==> config.mk <==
export PLATFORM = asap7
export DESIGN_NAME = fetch_sequencer
export DESIGN_NICKNAME = d
export VERILOG_FILES = /design/src/rtl/mips_pkg.sv /design/src/rtl/next_pc_calc.sv /design/src/rtl/fetch_sequencer.sv
export SDC_FILE = /design/constraint.sdc
export NUM_CORES = 1
export LEC_CHECK = 0
export BUFFER_PORTS_ARGS = -buffer_cell BUFx2_ASAP7_75t_R
export CORE_MARGIN = 1
export CORE_UTILIZATION = 40
export CORNER = TC
export DETAILED_ROUTE_END_ITERATION = 10
export GPL_TIMING_DRIVEN = 1
export PLACE_DENSITY = 0.76
export SYNTH_ARGS = -nofsm -noshare
export SYNTH_HDL_FRONTEND = slang
export SYNTH_SLANG_ARGS = --single-unit
==> constraint.sdc <==
# times in ps, capacitances in fF
create_clock -name clk -period 580 [get_ports clk]
set_clock_uncertainty 5 [all_clocks]
set_input_delay 58 -clock clk [delete_from_list [all_inputs] [get_ports clk]]
set_output_delay 58 -clock clk [all_outputs]
set_load 1 [all_outputs]
==> src/rtl/mips_pkg.sv <==
// mips_pkg: opcode/funct constants shared by fetch and control, plus the fetch FSM state type.
package mips_pkg;
  localparam logic [5:0] R_TYPE   = 6'h00;
  localparam logic [5:0] J        = 6'h02;
  localparam logic [5:0] JAL      = 6'h03;
  localparam logic [5:0] BEQ      = 6'h04;
  localparam logic [5:0] BNE      = 6'h05;
  localparam logic [5:0] ADDI     = 6'h08;
  localparam logic [5:0] ANDI     = 6'h0C;
  localparam logic [5:0] ORI      = 6'h0D;
  localparam logic [5:0] LUI      = 6'h0F;
  localparam logic [5:0] FUNCT_JR = 6'h08;
  typedef enum logic [1:0] {IDLE, FETCH, EXEC} fetch_state_t;
endpackage

==> src/rtl/next_pc_calc.sv <==
// next_pc_calc: combinational next-PC selection (jr > jump > taken branch > pc+4) and jr alignment check.
module next_pc_calc (
  input  logic [31:0] pc,
  input  logic [25:0] target,
  input  logic        jump,
  input  logic        branch_eq,
  input  logic        branch_ne,
  input  logic        alu_zero,
  input  logic        jr,
  input  logic [31:0] jr_target,
  output logic [31:0] pc_plus4,
  output logic [31:0] next_pc,
  output logic        align_err
);
  logic [31:0] br_off;
  logic        take_br;
  always_comb begin
    pc_plus4  = pc + 32'd4;
    br_off    = {{14{target[15]}}, target[15:0], 2'b00};
    take_br   = (branch_eq & alu_zero) | (branch_ne & ~alu_zero);
    next_pc   = jr ? {jr_target[31:2], 2'b00} :
                jump ? {pc_plus4[31:28], target, 2'b00} :
                take_br ? pc_plus4 + br_off : pc_plus4;
    align_err = jr & |jr_target[1:0];
  end
endmodule

==> src/rtl/fetch_sequencer.sv <==
// fetch_sequencer: PC owner and IDLE/FETCH/EXEC instruction fetch sequencer.
// Define FETCH_PERF_CNT_EN to add retired/stall performance counters.
module fetch_sequencer
  import mips_pkg::*;
#(
  parameter logic [31:0] RESET_PC = 32'h0040_0000
) (
  input  logic        clk,
  input  logic        reset,
  output logic        imem_req,
  output logic [31:0] imem_addr,
  input  logic        imem_ack,
  input  logic [31:0] imem_rdata,
  output logic [31:0] instr,
  output logic        instr_valid,
  output logic [31:0] pc,
  output logic [31:0] pc_plus4,
  input  logic        exec_hold,
  input  logic        jump,
  input  logic        jal,
  input  logic        branch_eq,
  input  logic        branch_ne,
  input  logic        alu_zero,
  input  logic        jr,
  input  logic [31:0] jr_target,
  output logic        align_err
`ifdef FETCH_PERF_CNT_EN
  ,
  output logic [31:0] retired_cnt,
  output logic [31:0] stall_cnt
`endif
);
  fetch_state_t state_q, state_d;
  logic [31:0]  pc_q, pc_d, instr_q, instr_d, next_pc;
  logic         align_err_q, align_err_d, npc_align_err, retire;
  logic         unused_jal;
  assign unused_jal = jal;

  next_pc_calc u_npc (
    .pc        (pc_q),
    .target    (instr_q[25:0]),
    .jump      (jump),
    .branch_eq (branch_eq),
    .branch_ne (branch_ne),
    .alu_zero  (alu_zero),
    .jr        (jr),
    .jr_target (jr_target),
    .pc_plus4  (pc_plus4),
    .next_pc   (next_pc),
    .align_err (npc_align_err)
  );

  always_comb begin
    state_d     = state_q;
    pc_d        = pc_q;
    instr_d     = instr_q;
    align_err_d = 1'b0;
    retire      = 1'b0;
    case (state_q)
      IDLE: state_d = FETCH;
      FETCH: begin
        instr_d = imem_ack ? imem_rdata : instr_q;
        state_d = imem_ack ? EXEC : FETCH;
      end
      EXEC: begin
        retire      = ~exec_hold;
        pc_d        = exec_hold ? pc_q : next_pc;
        state_d     = exec_hold ? EXEC : FETCH;
        align_err_d = ~exec_hold & npc_align_err;
      end
      default: state_d = IDLE;
    endcase
  end

  always_ff @(posedge clk) begin
    if (reset) begin
      state_q     <= IDLE;
      pc_q        <= RESET_PC;
      instr_q     <= '0;
      align_err_q <= 1'b0;
    end else begin
      state_q     <= state_d;
      pc_q        <= pc_d;
      instr_q     <= instr_d;
      align_err_q <= align_err_d;
    end
  end

  assign imem_req    = state_q == FETCH;
  assign imem_addr   = pc_q;
  assign instr       = instr_q;
  assign instr_valid = state_q == EXEC;
  assign pc          = pc_q;
  assign align_err   = align_err_q;

`ifdef FETCH_PERF_CNT_EN
  logic [31:0] retired_cnt_q, retired_cnt_d, stall_cnt_q, stall_cnt_d;
  logic        stall;
  always_comb begin
    stall         = (imem_req & ~imem_ack) | (instr_valid & exec_hold);
    retired_cnt_d = retired_cnt_q + {31'd0, retire};
    stall_cnt_d   = stall_cnt_q + {31'd0, stall};
  end
  always_ff @(posedge clk) begin
    if (reset) begin
      retired_cnt_q <= '0;
      stall_cnt_q   <= '0;
    end else begin
      retired_cnt_q <= retired_cnt_d;
      stall_cnt_q   <= stall_cnt_d;
    end
  end
  assign retired_cnt = retired_cnt_q;
  assign stall_cnt   = stall_cnt_q;
`else
  logic unused_retire;
  assign unused_retire = retire;
`endif
endmodule

==> results of run 1 <==
==> per-stage QoR <==
stage / setup TNS (ps) / hold slack [ps] / utilization [%] / power, mW / instances
final: 0 / 15.3 / 46.9 / 0.361 / 1181
after global routing: -6.25 / 10.7 / 46.9 / 0.371 / 1181
after CTS: 0 / 13.4 / 46.5 / 0.361 / 1171
after detailed placement: 0 / 64.6 / 45.8 / 0.265 / 1155
after global placement: 0 / 64.4 / 45.8 / 0.264 / 1155
after floorplan: 0 / 60.9 / - / 0.238 / 906
==> state kept, by name, summed over array words and instances, names as in the netlist <==
signal	flops
align_err	1
imem_addr	30
instr	32
state_q	2
==> worst max-delay path: stages, from the launching register on <==
cell      delay [ps]
DFFHQNx1          59
XOR2x2            42
INVx2             12
FAx1              41
FAx1              51
OR2x2             34
AO32x1            39
AO221x1           38
AO31x2            28
AOI211x1          34
AO211x2           49
BUFx3             22
AND3x1            24
OA21x2            23
XOR2x1            20
AO21x1            19
AO22x2            21
==> cell type report <==
cell class	instances	area, um2
fillers	1366	136
multi-input cells	634	72.8
well taps	118	3.44
repair buffers	245	18.6
clock buffers	11	1.24
clock inverters	5	0.452
tie cells	6	0.262
inverters	97	4.39
flip-flops and latches	65	19.0
==> power by group <==
part	internal (mW)	switching, mW	total (mW)
registers	0.141	0.00648	0.147
clock network	0.0428	0.0579	0.101
logic	0.0549	0.0579	0.113
total	0.239	0.122	0.361
==> path summary, 6_finish.rpt <==
| kind | from | endpoint | cells after the start |
|---|---|---|---|
| worst max-delay path | imem_addr[2] | imem_addr[29] | 16 |
| worst min-delay path | imem_rdata[14] | instr[14] | 2 |
| worst min register to register | imem_addr[6] | imem_addr[6] | 1 |
| worst max register to register | imem_addr[2] | imem_addr[29] | 16 |
==> cell families after synthesis <==
logic type               Yosys count
XOR/XNOR                          45
other                              1
adder cells (fa/ha/maj)            5
buffers and inverters            201
AO/OA/AOI/OAI                    317
flip-flops                        65
AND/OR/NAND/NOR                  267
==> placed cells by master, fill, tap and decap left out, types with 18 or more instances in the layout <==
cell,count
AND2x2,36
AND3x1,33
AO21x1,86
AO221x1,18
BUFx2,197
BUFx3,46
DFFHQNx1,65
INVx1,89
NAND2x1,49
NOR2x1,28
OA211x2,67
OA21x2,42
OR2x2,18
OR3x1,39
OR4x1,24
XNOR2x2,29
==> layer usage <==
| layer | wire (um) | part of all wire [%] |
|---|---|---|
| M4 | 351 | 12 |
| M3 | 1410 | 48 |
| M5 | 118 | 4.0 |
| M7 | 0 | 0 |
| M2 | 1060 | 36 |
| M6 | 0 | 0 |
==> what timing repair did <==
action / CTS / global route
setup buffers: 0 / 10
setup endpoints to repair: 0 / 8
hold endpoints to repair: 0 / 0
resized for setup: 0 / 4
==> impl_metrics.ini, run 1 <==
[status]
status = finished clean

[cts]
clkTransAtPathRegs_ps = 26
clock-sinks = 65
cts_buffers = 9
htreeDepth = 3
cts_hold_buf = 0
clock-root-buffer = BUFx4
insertion_delay_ps = 66
clockBufferDepth = 2
cts_tree = done

[synthesis]
yosysTopAreaCell = DFFHQNx1
synth_ff_type = DFFHQNx1
yosysMostFrequentCell = BUFx2
synth_cells = 901
synth_compound_area_share_pct = 37.3
async_reset_ff_share_pct = 0
synthSimpleGateAreaFrac_pct = 24.7
yosys_register_bits = 65
yosysTopAreaCellShare_pct = 18.2
synth_xor_area_share_pct = 7.08
synthTopCellsByCount = BUFx2, INVx1, AO21x1
yosys-top-cells-area = DFFHQNx1, OA211x2, AO21x1
synth-seq-area-share_pct = 18.2
syn_avg_cell_area_um2 = 0.115
ys_types = 51
ys_warn_count = 1
synth_comb_area_leader = compound AO/OA/AOI/OAI gates
synthAdderAreaFrac_pct = 0.771
syn_area_um2 = 104

[power_and_ir_drop]
peakVddDrop_v = 0.00124
leakage_nw = 121
p_per_area_nw_per_um2 = 3010

[setup_path]
startpoint_type = register
cp-end-kind = register
r2r_slack_ps = 5
worstPathRequired_ps = 628
worstPathArrival_ps = 623
criticalPathCategory = reg -> reg
cp_max_fo = 4

[routing]
wl_per_cell_um = 2.49
vias_per_cell = 7.89
drt-initial-drc-count = 228
antenna_left = 0
vias = 9315
first_pass_iters = 6
drt-total-wl_mm = 2.94
drc = 0

[global_routing]
grt.busiest_layer = M2
grt_pass1_vias = 8441
grt_pass1_wl_mm = 4.42
use_m4_pct = 3.29
use_m3_pct = 21.4
grt_use_total_pct = 10.6
grt_max_degree = 40
grt-ovfl-total = 0
grt_use_m2_pct = 24.1

[sta]
finalCritPeriodShare_pct = 99.1
hold_viol = 0
slew_violations = 0
grt_setup_unrepaired = true
max_freq_mhz = 1740
slew_headroom_pct = 22.2
layout_min_cycle_time_ps = 575
finalSetupViolCount = 0
post-route-worst-setup-slack_ps = 5.40
worst-slew-pin-transition_ps = 249

[floorplanning]
dieArea_um2 = 329
die_w_um = 18.1
rows = 59
io_pins = 205
start_util_pct = 40.6
die_h_um = 18.1
core_um2 = 256

[cells_and_area]
diodes = 0
nets = 1134
fin_area_um2 = 120
syn_to_final_growth_pct = 15.5
drive_above_1_share_pct = 48.3

[run]
maxCapViolCount = 0

[placed_design]
portBuffers = 197
place_ws_ps = 2.17
dp_hpwl_mm = 2.25
gp_congestion = 0.615
dpl_cell_area_um2 = 117

[min_path]
holdCritPathClass = in -> reg
(Power assumes the default switching activity.)
==> inputs of run 2 (changes only) <==
Settings changed: BUFFER_PORTS_ARGS -buffer_cell BUFx2_ASAP7_75t_R to unset, DONT_BUFFER_PORTS set to 1, PLACE_DENSITY 0.76 to 0.69.
==> run 2 against run 1 <==
  * Largest power group unchanged
  * Design area down 7.6%
  * Flip-flop and latch count unchanged
  * First-iteration DRC count up 33%
  * Clock-buffer cell count down 1
  * Setup slack better by 3.8 ps
  * Wire length down 0.58%
  * Utilization down 3.6 points
  * Combinational power down 14%
==> impl_metrics.ini, run 2 (same netlist as run 1, synthesis figures left out) <==
[floorplanning]
die_h_um = 18.1
die_w_um = 18.1
dieArea_um2 = 329
rows = 59
start_util_pct = 40.6
io_pins = 205
core_um2 = 256

[global_routing]
grt_pass1_wl_mm = 4.26
grt-ovfl-total = 0
grt_pass1_vias = 7842
grt.busiest_layer = M2
use_m4_pct = 4.21
grt_use_total_pct = 10.4
grt_max_degree = 40
grt_use_m2_pct = 22.4
use_m3_pct = 21.0

[routing]
drc = 0
vias = 8907
drt-initial-drc-count = 304
drt-total-wl_mm = 2.92
vias_per_cell = 8.52
first_pass_iters = 4
wl_per_cell_um = 2.80
antenna_left = 0

[power_and_ir_drop]
p_per_area_nw_per_um2 = 3200
peakVddDrop_v = 0.00144
leakage_nw = 109

[sta]
finalCritPeriodShare_pct = 98.4
hold_viol = 0
slew_headroom_pct = 32.6
layout_min_cycle_time_ps = 571
post-route-worst-setup-slack_ps = 9.20
finalSetupViolCount = 0
grt_setup_unrepaired = true
max_freq_mhz = 1750
worst-slew-pin-transition_ps = 216
tns_ps = 0
slew_violations = 0
timing.hold.ws_ps = 4.97

[min_path]
holdCritPathClass = in -> reg
min-delay-start = exec_hold

[setup_path]
cp_max_fo = 5
slowest_delay_ps = 63
r2r-start = imem_addr[2]
r2r_slack_ps = 9
startpoint_type = register
crit_path_start = imem_addr[2]
worstPathRequired_ps = 630
worstPathArrival_ps = 621
cp_slowest_cell = DFFHQNx1
cp-end-kind = register
criticalPathCategory = reg -> reg
worstPathCellList = XOR2x2 > INVx2 > FAx1 > FAx1 > AO211x2 > AO32x1 > AO221x1 > AO31x2 > AOI211x1 > AO211x2 > XNOR2x2 > NAND2x1 > XNOR2x1 > OR4x1 > AND4x1

[run]
maxCapViolCount = 0

[cells_and_area]
syn_to_final_growth_pct = 6.71
largest_register_ffs = 32
multiInputGateArea_um2 = 72.7
seq_area_um2 = 19.0
diodes = 0
nets = 998
final_common_cell = INVx1
drive_above_1_share_pct = 40.6
layout_common_cells = INVx1, AO21x1, OA211x2, BUFx3, DFFHQNx1
fillers = 1288

[cts]
cts_tree = done
clkTransAtPathRegs_ps = 28
clock-sinks = 65
insertion_delay_ps = 67
clockBufferDepth = 2
htreeDepth = 3
cts_buffers = 9
clock-root-buffer = BUFx4

[status]
status = finished clean

[placed_design]
place_ws_ps = -0.597
dp_hpwl_mm = 2.15
portBuffers = 0
gp_congestion = 0.603
## run 2: cell count changes in the layout (fill, tap and decap cells not counted), moves of 2 or more
cell,before,now
INVx6,0,2
BUFx3,46,66
INVx5,3,0
BUFx6f,1,3
BUFx2,197,40
BUFx4f,2,0
INVx3,2,4
## run 2: metal layers
layer / vias to the layer above / wire length, um / share of wire [%]
M7: - / 0 / 0
M1: 3229 / - / -
M3: 727 / 1400 / 48
M2: 4787 / 1010 / 35
M4: 162 / 379 / 13
M5: 2 / 129 / 4.4
M6: 0 / 0 / 0
## run 2: per-stage QoR
| step | cells | power [mW] | util, % | instance area [um2] |
|---|---|---|---|---|
| floorplan | 906 | 0.238 | - | 104 |
| global placement | 967 | 0.242 | 40.5 | 104 |
| detailed placement | 967 | 0.243 | 40.5 | 104 |
| CTS | 1021 | 0.355 | 42.5 | 109 |
| global route | 1045 | 0.365 | 43.3 | 111 |
| finish | 1045 | 0.356 | 43.3 | 111 |
## run 2: repair_timing
item,in CTS,in global routing
gates cloned,0,1
setup buffers,1,21
gates resized for setup,1,4
hold endpoints to repair,50,2
pin swaps,1,17
endpoints found under the setup margin,1,9
hold buffers,37,2
## run 2: worst paths after layout
path	end	cells after the start
worst max register to register	imem_addr[21]	15
worst min-delay path	state_q[1]	3
worst min register to register	state_q[1]	2
worst max-delay path	imem_addr[21]	15
## run 2: layout make-up
| cell class | instances | share of cell area (%) |
|---|---|---|
| Clock inverter | 6 | 0.696 |
| Multi-Input combinational cell | 634 | 65.5 |
| Clock buffer | 10 | 1.22 |
| Tap cell | 118 | 3.10 |
| Tie cell | 6 | 0.236 |
| Inverter | 97 | 3.98 |
| Timing Repair Buffer | 109 | 8.22 |
| Sequential cell | 65 | 17.1 |
## run 2: worst max-delay path, delay by kind of cell (launching register included)
| kind | cells | cell delay, ps |
|---|---|---|
| AO/OA/AOI/OAI | 6 | 219 |
| XOR/XNOR | 3 | 110 |
| adder cells (fa/ha/maj) | 2 | 85 |
| buffers and inverters | 1 | 12 |
| flip-flops | 1 | 63 |
| AND/OR/NAND/NOR | 3 | 63 |
## run 2: where the power goes
part	total, mW	leakage, nW	internal, mW	switching [mW]
registers	0.147	14.4	0.141	0.00633
clock network	0.111	2.47	0.0508	0.0606
logic	0.0970	92.2	0.0458	0.0511
==> inputs of run 3 (changes only) <==
Settings changed: PLACE_DENSITY 0.69 to 0.62.
==> run 3 against run 2 <==
  * Power is 2.6% higher
  * Sequential share of layout area hardly changed
  * Register-to-register slack better by 3 ps
  * Design area is 0.21% higher
  * Combinational power is 0.7% higher
  * First-iteration DRC count is 25% lower
  * Setup slack better by 2.9 ps
  * Non-clock buffer count is 3 lower
  * Clock-buffer cell count is 1 higher
  * Wire length is 1.9% higher
  * Utilization is 0.091 points higher
==> impl_metrics.ini, run 3 (same netlist as run 1, synthesis figures left out) <==
[setup_path]
r2r-start = imem_addr[2]
r2r_cells = 15
cp_max_fo = 12
r2r_end = imem_addr[25]
slowest_delay_ps = 67
crit_path_start = imem_addr[2]
cp_slowest_cell = DFFHQNx1
cp-end-kind = register
worstPathRequired_ps = 641
worstPathCellList = BUFx6f > OR5x1 > BUFx6f > NOR3x2 > XNOR2x2 > INVx3 > XNOR2x2 > OR4x1 > AOI211x1 > AO211x2 > AOI211x1 > OA21x2 > XOR2x2 > OA211x2 > AO21x2
r2r_slack_ps = 12
worstPathArrival_ps = 629
startpoint_type = register
criticalPathCategory = reg -> reg

[power_and_ir_drop]
peakVddDrop_v = 0.00143
leakage_nw = 109
p_per_area_nw_per_um2 = 3280
total_power_mw = 0.365

[cts]
clkTransAtPathRegs_ps = 27
htreeDepth = 3
cts_buffers = 9
cts_tree = done
clock-sinks = 65
insertion_delay_ps = 67
clock-root-buffer = BUFx4
clockBufferDepth = 2

[run]
maxCapViolCount = 0

[cells_and_area]
syn_to_final_growth_pct = 6.94
seq_area_um2 = 19.0
multiInputGateArea_um2 = 72.7
fillers = 1310
diodes = 0
final_common_cell = INVx1
fin_area_um2 = 111
largest_register_ffs = 32
fin_util_pct = 43.4
nets = 995
layout_common_cells = INVx1, AO21x1, OA211x2, DFFHQNx1, BUFx3
drive_above_1_share_pct = 40.4

[routing]
drt-total-wl_mm = 2.98
antenna_left = 0
drc = 0
wl_per_cell_um = 2.86
vias_per_cell = 8.55
vias = 8906
first_pass_iters = 4
drt-initial-drc-count = 228

[sta]
layout_min_cycle_time_ps = 568
slew_headroom_pct = 35.0
worst-slew-pin-transition_ps = 208
hold_viol = 0
grt_setup_unrepaired = false
max_freq_mhz = 1760
finalCritPeriodShare_pct = 97.9
finalSetupViolCount = 0
tns_ps = 0
slew_violations = 0

[floorplanning]
io_pins = 205
dieArea_um2 = 329
die_w_um = 18.1
core_um2 = 256
die_h_um = 18.1
rows = 59
start_util_pct = 40.6

[global_routing]
grt_pass1_wl_mm = 4.34
grt-ovfl-total = 0
grt_max_degree = 40
grt_pass1_vias = 7848
grt_use_total_pct = 10.6

[min_path]
holdCritPathClass = in -> reg
hold_path_end = state_q[1]
min-delay-start = exec_hold
whs_path_depth = 3

[status]
status = finished clean

[placed_design]
dp_hpwl_mm = 2.16
portBuffers = 0
gp_congestion = 0.605
dpl_cell_area_um2 = 104
run 3: cell count changes in the layout (fill, tap and decap cells not counted), sizes merged:
cell / change
CKINVDC: +1
BUF: -2
INV: -2
run 3: critical path: cells and delay by family, from the launching register on:
family	cells	cell delay [ps]
AND/OR/NAND/NOR	3	109
buffers and inverters	3	74
flip-flops	1	67
XOR/XNOR	3	118
AO/OA/AOI/OAI	6	190
run 3: worst max path at each step:
stage                          to  slack (ps)  cells past startpoint
floorplan           imem_addr[21]           2                     16
global placement    imem_addr[21]           8                     15
detailed placement  imem_addr[27]           3                     15
CTS                 imem_addr[26]           2                     16
global route        imem_addr[25]           1                     15
finish              imem_addr[25]          12                     15
run 3: repair_timing:
action                                  in CTS  in global routing
endpoints found under the setup margin       0                 10
gates resized for setup                      0                  5
endpoints found under the hold margin       50                  2
setup buffers                                0                 20
hold buffers                                37                  2
run 3: cell type report:
class                      instances  share of cell area (%)
clock inverter                     5                   0.813
multi-input combinational        634                    65.4
timing repair buffer             106                    8.06
inverter                          97                    3.97
tie                                6                   0.236
tap                              118                    3.09
sequential                        65                    17.0
clock buffer                      11                    1.40
run 3: per-stage QoR:
step	std cells	hold slack, ps	setup WS [ps]
after floorplan	906	60.9	2.03
after global placement	966	52.1	7.97
after detailed placement	967	53.6	3.48
after CTS	1020	0.00997	2.07
after global routing	1042	0.484	1.19
final	1042	5.64	12.1
run 3: per-layer routing:
layer  GRT usage (%)  wire length [um]  vias up
M3              21.3              1390      678
M5              2.74               129        0
M6                 0                 0        0
M4              4.36               384      161
M2              23.1              1080     4844
M7                 0                 0        -
M1                 -                 -     3223
run 3: power breakdown:
| group | leakage, nW | internal [mW] | switching, mW | total (mW) |
|---|---|---|---|---|
| registers | 14.4 | 0.141 | 0.00608 | 0.147 |
| clock network | 2.69 | 0.0574 | 0.0628 | 0.120 |
| logic | 91.8 | 0.0460 | 0.0516 | 0.0977 |
